**config.mk**
```make
export PLATFORM = ihp-sg13g2
export DESIGN_NAME = display_scanner
export DESIGN_NICKNAME = d
export VERILOG_FILES = /design/src/rtl/display_scanner.sv
export SDC_FILE = /design/constraint.sdc
export NUM_CORES = 1
export LEC_CHECK = 0
export BUFFER_PORTS_ARGS = -buffer_cell sg13g2_buf_2
export CAP_MARGIN = 0
export CORE_MARGIN = 35
export CORE_UTILIZATION = 25
export DETAILED_ROUTE_END_ITERATION = 10
export GPL_TIMING_DRIVEN = 0
export PLACE_DENSITY = 0.39
export SYNTH_ARGS = -nofsm -noshare
export SYNTH_HDL_FRONTEND = slang
export SYNTH_SLANG_ARGS = --single-unit
```
**constraint.sdc**
```tcl
create_clock -name clock -period 2.3 [get_ports clock]
set_clock_uncertainty 0.2 [all_clocks]
set_input_delay 0.345 -clock clock [delete_from_list [all_inputs] [get_ports clock]]
set_output_delay 0.345 -clock clock [all_outputs]
set_load 0.02 [all_outputs]
```
**src/rtl/display_scanner.sv**
```systemverilog
// Time-multiplexed N-digit segment display scanner with per-digit PWM brightness,
// blink masking and frame-synchronous (tear-free) loading of new segment data.
module display_scanner #(
  parameter int NUM_DIGITS = 4,
  parameter int SEG_W      = 8,
  parameter int PRESCALE   = 1,
  parameter int DUTY_W     = 3,
  parameter int BLINK_W    = 6
) (
  input  logic                        clock,
  input  logic                        reset_n,
  input  logic [NUM_DIGITS*SEG_W-1:0] seg_data,
  input  logic                        load,
  input  logic [NUM_DIGITS-1:0]       digit_en,
  input  logic [NUM_DIGITS-1:0]       blink,
  input  logic [DUTY_W-1:0]           brightness,
  output logic [NUM_DIGITS-1:0]       digits,
  output logic [SEG_W-1:0]            segments,
  output logic                        load_ack,
  output logic                        frame_start
);

  localparam int PW = (PRESCALE > 1) ? $clog2(PRESCALE) : 1;
  localparam int IW = $clog2(NUM_DIGITS);

  logic [PW-1:0]               r_presc;
  logic [DUTY_W-1:0]           r_sub;
  logic [IW-1:0]               r_idx;
  logic [BLINK_W-1:0]          r_frame;
  logic                        r_blink_phase;
  logic                        r_pending;
  logic [NUM_DIGITS*SEG_W-1:0] r_active;
  logic [NUM_DIGITS*SEG_W-1:0] r_staging;
  logic [NUM_DIGITS-1:0]       r_digits;
  logic [SEG_W-1:0]            r_segments;
  logic                        r_load_ack;
  logic                        r_frame_start;

  logic             w_tick;
  logic             w_sub_wrap;
  logic             w_idx_last;
  logic             w_frame;
  logic             w_lit;
  logic [SEG_W-1:0] w_cur_seg;

  assign w_tick     = (r_presc == PW'(PRESCALE - 1));
  assign w_sub_wrap = w_tick && (r_sub == {DUTY_W{1'b1}});
  assign w_idx_last = (r_idx == IW'(NUM_DIGITS - 1));
  assign w_frame    = w_sub_wrap && w_idx_last;

  // The all-ones sub-slot can never satisfy sub < brightness, giving the dead time.
  assign w_lit     = (r_sub < brightness) && digit_en[r_idx] &&
                     !(blink[r_idx] && r_blink_phase);
  assign w_cur_seg = r_active[r_idx*SEG_W +: SEG_W];

  always_ff @(posedge clock or negedge reset_n) begin
    if (!reset_n) begin
      r_presc       <= '0;
      r_sub         <= '0;
      r_idx         <= '0;
      r_frame       <= '0;
      r_blink_phase <= 1'b0;
    end else begin
      r_presc <= w_tick ? '0 : r_presc + 1'b1;
      if (w_tick) r_sub <= r_sub + 1'b1;
      if (w_sub_wrap) r_idx <= w_idx_last ? '0 : r_idx + 1'b1;
      if (w_frame) begin
        r_frame <= r_frame + 1'b1;
        if (r_frame == {BLINK_W{1'b1}}) r_blink_phase <= ~r_blink_phase;
      end
    end
  end

  // Data swaps only at the frame boundary; a load landing on the boundary bypasses staging.
  always_ff @(posedge clock or negedge reset_n) begin
    if (!reset_n) begin
      r_pending     <= 1'b0;
      r_active      <= '0;
      r_staging     <= '0;
      r_load_ack    <= 1'b0;
      r_frame_start <= 1'b0;
    end else begin
      r_frame_start <= w_frame;
      r_load_ack    <= 1'b0;
      if (w_frame) begin
        if (load) begin
          r_active   <= seg_data;
          r_load_ack <= 1'b1;
        end else if (r_pending) begin
          r_active   <= r_staging;
          r_load_ack <= 1'b1;
        end
        r_pending <= 1'b0;
      end else if (load) begin
        r_staging <= seg_data;
        r_pending <= 1'b1;
      end
    end
  end

  always_ff @(posedge clock or negedge reset_n) begin
    if (!reset_n) begin
      r_digits   <= '1;
      r_segments <= '1;
    end else begin
      r_digits   <= w_lit ? ~(NUM_DIGITS'(1) << r_idx) : '1;
      r_segments <= w_lit ? ~w_cur_seg : '1;
    end
  end

  assign digits      = r_digits;
  assign segments    = r_segments;
  assign load_ack    = r_load_ack;
  assign frame_start = r_frame_start;

endmodule

```
==> results.md, run 1 <==
- Status: complete, but fails checks
- Failing checks: fanout limit
- Synthesized cell area: 0.00763 mm2
- WL Metal2: 9410 um
- Critical path's slowest cell: buf_1
- Placed cell area: 0.00845 mm2
- PwrDens: 434 mW/mm2
- Worst slew pin tran: 0.353 ns
- Cells after Synth: 368
- Fin Setup TNS: 0 ns
- Multi-input logic area: 0.00271 mm2
- Syn nets: 414
- Post-route ant nets: 0
- Ranking of synthesized cells by area: dfrbpq_1 (58%), mux2_1 (8.1%), a22oi_1 (5.7%), mux4_1 (4.5%), o21ai_1 (4.0%)
- Max-fanout violation count: 1
- Metal3 WL: approximately 8300 um
- Max-slew violations: 0
- Dominant cell type by area after synthesis: dfrbpq_1
- Proportion of layout cells with a drive suffix above 1: 18.5%
- Critical Path RT: 2.28 ns
- FP Rows: between 40 and 50
- Tot GR Track Use: 4.08%
- Chip Height: about 240 um
- Max Cap Violations: 0
- LEAKAGE: 1.32 uW
- Most used flip-flop cell after synthesis: dfrbpq_1
- Pre-antenna DRT Iters: 4
- Number of top-level pins: 60
- Clock Sinks: 91
- Yosys top cell area share: 58.4%
- DRT iter0 DRCs: 78
- Diodes inserted: 0
- # setup viols final: 0
- Unrepaired setup endpoints after global routing: no
- # DRC: 0
- F_max: 534 MHz
- Number of global-route vias before repair: 3554
- Area delta synth->final: 23.9%
- CP Launch Type: register
- Worst Path Max Fanout: 8
- Crit-path max cell delay: 0.26 ns
- Distinct cells, synth: 25
- Die width: approximately 240 um
- Area of the die: between 0.05 and 0.06 mm2
- Hold Path Class: input pin to register
- Core Box Area: 0.0296 mm2
- Placer Congestion: 0.499
- Post-CTS Hold Buffers: 0
- DR WL Metal4: 54 um
- I/O Buffers: 59
- WS Path Type: register to register
- Peak supply drop: 4.55 mV
- Avg Cell Area, Syn: 20.7 um2
- Sequential-to-total area share from yosys stat: 58.4%
- CTS tree: done
- CTS buffer count: 17
- DR vias: 3094
- Sequential Area: 0.00446 mm2
- Initial core utilization: 25.7%
- Final hold vios: 0
- Post-synthesis register bit count: 91
- Final period util: 81.4%
- H-tree depth: 4
- Post-CTS Resized: 0
- Worst-skew pair later-pin latency: 0.31 ns
- Final WS setup: 0.429 ns
- HPWL Detailed: 13800 um
- Clock transition at path regs: about 0.03 ns
- Crit path DAT: 1.85 ns
- Wirelength per Cell: 35.4 um
- First-pass GRT wire length: 26000 um
- Min cycle time layout: 1.87 ns
- Final instance area: around 0.0095 mm2
- Fill cell instance count of the final layout: 1938
- DR vias/cell: a little over 6
- Final wirelength: 17800 um
- Ys Warns: 1
- Critical Path Sink Type: register
- Overflow after GRT: 0
- Relative max-transition margin: 85.9%
- Setup bufs post-CTS: 0
- DP Worst Slack: 0.412 ns
- Tap cells: 0
- Antenna violations before repair: 0
- Final net count: 545
- CP cell instances: and3_2 -> nand2_2 -> buf_8 -> buf_1 -> nand2_2 -> buf_8 -> buf_1 -> mux2_1
- CTS max path bufs: 2
- Pin count of the biggest net entering global routing: 17
- Root Buffer: buf_8
through the flow:
step / std cells / power, uW / hold WS (ns) / util [%]
after global placement: 427 / 2550 / 0.0659 / 27.5
after detailed placement: 466 / 2560 / 0.0743 / 28.5
after global routing: 502 / 4250 / 0.0194 / 31.9
after floorplan: 368 / 2440 / 0.0560 / -
after CTS: 488 / 4130 / 0.0207 / 31.1
final: 502 / 4110 / 0.0450 / 31.9
placed cells by master (no fill, tap or decap), types with 2 or more instances in the layout:
master	synthesis	layout
buf_16	0	16
nor2b_1	26	26
xnor2_1	8	8
dfrbpq_1	91	91
and2_1	10	10
mux2_1	34	34
nand2_2	2	2
dlygate4sd3_1	0	14
buf_8	6	7
nand2b_1	3	3
o21ai_1	34	34
nand2_1	29	29
and3_1	2	2
buf_1	15	54
nand3_1	7	7
mux4_1	9	9
buf_4	2	2
buf_2	5	64
xor2_1	3	3
a22oi_1	40	40
inv_1	26	31
nor4_1	2	2
nor3_1	10	10
layer usage:
metal   global-route usage [%]  vias to the layer above  part of all wire (%)
Metal1                       -                     1630                     -
Metal2                    9.67                     1444                    53
Metal4                       0                        0                  0.30
Metal5                       0                        -                     0
Metal3                    6.91                       20                    47
kinds of logic after synthesis:
group,after synthesis,synth area share (%)
AOI/OAI and AO/OA,74,9.73
xor gates and xnor gates,11,2.09
buffers and inverters,54,6.11
DFF,91,58.4
muxes,43,12.6
and+or+nand+nor,95,11.0
critical path, delay by kind of cell, from the launching register on:
kind                   cells  cell delay [ns]
flip-flops                 1             0.24
multiplexers               1             0.23
AND/OR/NAND/NOR            3             0.44
buffers and inverters      4             0.61
sequential cells by signal, summed over array words and instances (netlist names), 2 cells and up:
signal     count
r_sub          3
r_idx          2
r_frame        6
r_staging     32
digits         4
segments       8
r_active      32
synth_stat cells, drive strengths merged, types with 3 or more instances:
master	count
and3	3
nand2	31
inv	26
mux4	9
nor3	10
a22oi	40
nor4	3
xor2	3
xnor2	8
nand2b	3
nand3	7
mux2	34
nor2b	26
and2	10
o21ai	34
dfrbpq	91
buf	28
final cells by class:
class | instances | share of cell area [%]
Buffer | 28 | 3.44
Inverter | 26 | 1.50
Timing Repair Buffer | 112 | 11.1
Sequential cell | 91 | 47.2
Multi-Input combinational cell | 223 | 28.6
Clock buffer | 17 | 7.93
Clock inverter | 5 | 0.288
path summary, 6_finish.rpt:
kind                              startpoint            end  slack [ns]  cells after the start
worst max-delay path                r_sub[1]  r_staging[25]        0.43                      8
worst min-delay path            seg_data[27]  r_staging[27]        0.04                      2
worst max register to register      r_sub[1]  r_staging[25]        0.43                      8
worst min register to register    r_frame[2]     r_frame[2]        0.08                      1
max in group asynchronous            reset_n  r_staging[15]        1.13                      4
min in group asynchronous            reset_n     r_frame[4]        0.39                      3
where the power goes:
part / switching, uW / internal [uW]
Sequential: 42.5 / 2250
Combinational: 122 / 146
Clock: 501 / 1050
Total: 665 / 3440
Note: power is estimated with default switching activity, not from simulation.
==> run 2, diff against run 1 <==
--- a/config.mk
+++ b/config.mk
@@ -11,7 +11,7 @@
 export CORE_UTILIZATION = 25
 export DETAILED_ROUTE_END_ITERATION = 10
 export GPL_TIMING_DRIVEN = 0
-export PLACE_DENSITY = 0.39
+export PLACE_DENSITY = 0.41
 export SYNTH_ARGS = -nofsm -noshare
 export SYNTH_HDL_FRONTEND = slang
 export SYNTH_SLANG_ARGS = --single-unit
==> constraint.sdc (replaced) <==
create_clock -name clock -period 1.6 [get_ports clock]
set_clock_uncertainty 0.2 [all_clocks]
set_input_delay 0.24 -clock clock [delete_from_list [all_inputs] [get_ports clock]]
set_output_delay 0.24 -clock clock [all_outputs]
set_load 0.02 [all_outputs]
==> results.md, run 2 (synthesis results as in run 1) <==
- Status: complete, but fails checks
- Failing checks: fanout limit
- CTS tree: done
- Max-slew violations: 0
- Worst setup startpoint: r_idx[1]
- Reg2reg setup slack: approximately 0.14 ns
- Clock transition at path regs: 0.03 ns
- Unrepaired setup endpoints after global routing: no
- Tap cells: 0
- Die width: 245 um
- Area delta synth->final: 28.6%
- Fill cell instance count of the final layout: between 1500 and 2000
- Net Sw Power: roughly 950 uW
- FP Rows: 45
- Proportion of layout cells with a drive suffix above 1: 19.5%
- Number of global-route vias before repair: 3656
- Clock Sinks: 91
- Placer Congestion: 0.513
- Critical Path Sink Type: register
- Final hold vios: 0
- LEAKAGE: about 1.3 uW
- WS Path Type: register to register
- Chip Height: around 240 um
- Pre-antenna DRT Iters: 4
- Logic pwr share: 7.0%
- Commonest cells after routing, fill and taps aside: dfrbpq_1 (88), buf_2 (66), buf_1 (52)
- Worst Path Max Fanout: 8
- Max-fanout violation count: 1
- Worst slew pin tran: 0.390 ns
- Relative max-transition margin: 84.5%
- Initial core utilization: 25.7%
- Pint: 4970 uW
- HPWL Detailed: 13700 um
- Critical Path RT: 1.56 ns
- Hold_sp: load
- Tot GR Track Use: 4.04%
- Sequential share of power: between 50% and 60%
- Pin count of the biggest net entering global routing: 17
- Number of top-level pins: 60
- Core Box Area: 0.0296 mm2
- Multi-input logic area: 0.00271 mm2
- Overflow after GRT: 0
- Worst-skew pair later-pin latency: around 0.30 ns
- CP Launch Type: register
- Most common cell after layout, fill and taps aside: dfrbpq_1
- Wirelength per Cell: 33.8 um
- Root Buffer: buf_8
- Final instance area: 0.00981 mm2
- Antenna violations before repair: 0
- PwrDens: 604 mW/mm2
- CTS max path bufs: 2
- Sw frac: 16.1%
- Total power: 5930 uW
- Max Cap Violations: 0
- Min cycle time layout: ~1.5 ns
- Worst reg2reg startpoint: r_idx[1]
- # setup viols final: 0
- F_max: 684 MHz
- Hold Path Class: input pin to register
- Peak supply drop: 4.64 mV
- H-tree depth: 4
- # DRC: 0
- I/O Buffers: 59
- First-pass GRT wire length: 26000 um
- DR vias: 3252
- DR vias/cell: 6.21
- Sequential Area: 0.00446 mm2
- Area of the die: 0.0599 mm2
- Final period util: 91.4%
- Clk pwr share: 37.4%
- Placed cell area: 0.00846 mm2
- Fin Setup TNS: 0 ns
- DRT iter0 DRCs: 102
- Diodes inserted: 0
- Crit path DAT: around 1.4 ns
- Final wirelength: 17700 um
- Post-route ant nets: 0
- CTS buffer count: 17
- Final net count: 567
run 2: cell count changes in the layout (fill, tap and decap cells not counted), sizes merged:
cell,previous run,this run
dlygate4sd3,14,32
buf,143,147
run 2: per-stage QoR:
| stage | hold slack (ns) | util (%) | instances | setup WS (ns) |
|---|---|---|---|---|
| 2_1_floorplan | 0.0560 | - | 368 | 0.405 |
| 3_3_place_gp | 0.0676 | 27.5 | 427 | -0.298 |
| 3_5_place_dp | 0.0671 | 28.6 | 468 | -0.259 |
| 4_1_cts | 0.0326 | 33.0 | 524 | 0.00351 |
| 5_1_grt | 0.0272 | 33.1 | 524 | 0.0277 |
| 6_report | 0.0420 | 33.1 | 524 | 0.138 |
run 2: critical path: stages (launching register included):
cell and delay [ns]:
dfrbpq_1 0.19, buf_8 0.10, buf_2 0.10, buf_1 0.33
mux4_1 0.28, inv_1 0.04, nor3_1 0.09
run 2: power by group through the flow:
stage          Sequential [uW]  Clock (uW)  Combinational (uW)
2_1_floorplan             3290           0                 217
6_report                  3290        2220                 416
3_3_place_gp              3320           0                 346
4_1_cts                   3290        2250                 422
5_1_grt                   3310        2350                 459
3_5_place_dp              3320           0                 369
run 2: worst paths after layout:
check                      depth (start not counted)            end
max                                                6    segments[0]
min                                                3      r_pending
max reg2reg                                        6    segments[0]
min reg2reg                                        1     r_frame[2]
max in group asynchronous                          4    r_active[7]
min in group asynchronous                          3  r_staging[21]
run 2: per-layer routing:
metal	vias to the layer above	wire length, um	global-route usage (%)
Metal2	1555	8600	8.83
Metal4	0	47	0
Metal1	1681	-	-
Metal5	-	0	0
Metal3	16	9080	7.42
run 2: layout make-up:
cell class	count	area share, %
inverters	26	1.44
plain buffers	28	3.33
clock inverters	5	0.277
repair buffers	134	14.3
multi-input cells	223	27.6
flip-flops and latches	91	45.5
clock buffers	17	7.64
run 2: timing repair:
action / in CTS / in global routing
hold buffers: 32 / 0
setup buffers: 2 / 0
gates resized for setup: 5 / 8
pin swaps: 1 / 1
endpoints found under the hold margin: 56 / 0
cloned: 0 / 0
endpoints found under the setup margin: 31 / 46
==> run 3, diff against run 2 <==
==> constraint.sdc (replaced) <==
create_clock -name clock -period 1.6 [get_ports clock]
set_clock_uncertainty 0.2 [all_clocks]
set_input_delay 0.16 -clock clock [delete_from_list [all_inputs] [get_ports clock]]
set_output_delay 0.16 -clock clock [all_outputs]
set_load 0.02 [all_outputs]
==> results.md, run 3 (synthesis results as in run 1) <==
- Overflow after GRT: 0
- Crit path DAT: around 1.4 ns
- Max Cap Violations: 0
- Reg2reg path depth: 6
- Number of global-route vias before repair: 3667
- WS Path Type: register to register
- Die width: approximately 240 um
- Wirelength per Cell: 33.8 um
- # DRC: 0
- Commonest cells after routing, fill and taps aside: dfrbpq_1 (88), buf_2 (66), buf_1 (52)
- CP cell instances: buf_8 -> buf_2 -> buf_1 -> mux4_1 -> inv_1 -> nor3_1
- Hold path depth: 4
- I/O Buffers: 59
- # setup viols final: 0
- Proportion of layout cells with a drive suffix above 1: 19.4%
- Total power: 5930 uW
- Peak supply drop: 4.63 mV
- Pre-antenna DRT Iters: 4
- Failing checks: fanout limit
- Diodes inserted: 0
- CTS buffer count: 17
- Pin count of the biggest net entering global routing: 17
- FP Rows: 45
- Critical Path Sink Type: register
- WL Metal2: 8650 um
- Number of top-level pins: 60
- Relative max-transition margin: 84.5%
- DR vias/cell: a little over 6
- Crit-path max cell delay: 0.34 ns
- Final period util: 91.1%
- DR WL Metal4: 21 um
- HPWL Detailed: 13700 um
- Tot GR Track Use: about 4.0%
- Max-fanout violation count: 1
- Final hold vios: 0
- Antenna violations before repair: 0
- Final net count: 569
- Metal3 WL: 9090 um
- Critical path's top delay family: buffers and inverters
- CP Launch Type: register
- Fin util: 33.2%
- F_max: 686 MHz
- CP Depth: 6
- Max-slew violations: 0
- Final Non-Filler Cells: ~530
- Placed Cells incl. Taps: around 470
- CTS tree: done
- Hold Path Class: input pin to register
- Most common cell after layout, fill and taps aside: dfrbpq_1
- Area of the die: ~0.06 mm2
- Fill cell instance count of the final layout: around 1900
- Critical path's slowest cell: mux4_1
- DRT iter0 DRCs: 95
- Initial core utilization: between 20 and 30%
- Unrepaired setup endpoints after global routing: no
- Worst Path Max Fanout: 8
- DR vias: 3244
- Tap cells: 0
- LEAKAGE: 1.31 uW
- Worst-skew pair later-pin latency: 0.30 ns
- Clock transition at path regs: 0.03 ns
- Chip Height: 245 um
- Critical Path RT: 1.57 ns
- WP buf/inv: 4
- Clock Sinks: 91
- CTS max path bufs: 2
- First-pass GRT wire length: 26100 um
- Root Buffer: buf_8
- Placer Congestion: 0.513
- PwrDens: 602 mW/mm2
- Area delta synth->final: 29.1%
- H-tree depth: 4
- Final wirelength: 17800 um
- Core Box Area: 0.0296 mm2
- Status: complete, but fails checks
- Worst slew pin tran: slightly below 0.4 ns
- Post-route ant nets: 0
- Min cycle time layout: 1.46 ns
[run 3: final cells by class]
| class | count | area (um2) | area share [%] |
|---|---|---|---|
| repair buffers | 136 | 1430 | 14.6 |
| multi-input cells | 223 | 2710 | 27.5 |
| clock inverters | 5 | 27.2 | 0.276 |
| inverters | 26 | 142 | 1.44 |
| flip-flops and latches | 91 | 4460 | 45.3 |
| plain buffers | 28 | 327 | 3.32 |
| clock buffers | 17 | 749 | 7.61 |
[run 3: report_power, final]
group          switching (uW)  total [uW]  internal (uW)
Clock                     707        2210           1510
Combinational             181         420            239
Sequential               62.7        3290           3230
Total                     950        5930           4970
[run 3: metrics by stage]
stage / setup TNS (ns) / setup WS, ns / area [um2] / hold WS, ns
2_1_floorplan: 0 / 0.405 / 7630 / 0.0560
3_3_place_gp: -16.50 / -0.218 / 8160 / 0.0676
3_5_place_dp: -6.00 / -0.259 / 8460 / 0.0671
4_1_cts: 0 / 0.00351 / 9820 / 0.0192
5_1_grt: 0 / 0.0277 / 9850 / 0.0357
6_report: 0 / 0.142 / 9850 / 0.0237
[run 3: path summary, 6_finish.rpt]
check / startpoint / end / slack, ns
min reg2reg: r_frame[2] / r_frame[2] / 0.07
min in group asynchronous: reset_n / r_staging[21] / 0.18
max: r_idx[1] / segments[1] / 0.14
max in group asynchronous: reset_n / r_active[7] / 0.61
min: load / r_active[1] / 0.02
max reg2reg: r_idx[1] / segments[1] / 0.14
[run 3: tightest hold or removal path, stage by stage]
cell and delay, ns:
buf_2 0.08, buf_1 0.10, a22oi_1 0.09, o21ai_1 0.06
[run 3: layer usage]
metal,part of all wire [%],global-route usage [%]
Metal4,0.12,0
Metal2,49,8.84
Metal5,0,0
Metal3,51,7.43
[run 3: repair_timing]
item                                    in CTS  in global routing
pin swaps                                    1                  1
gates resized for setup                      5                  8
setup buffers                                2                  0
endpoints found under the hold margin       67                  0
endpoints found under the setup margin      31                 46
hold buffers                                34                  0
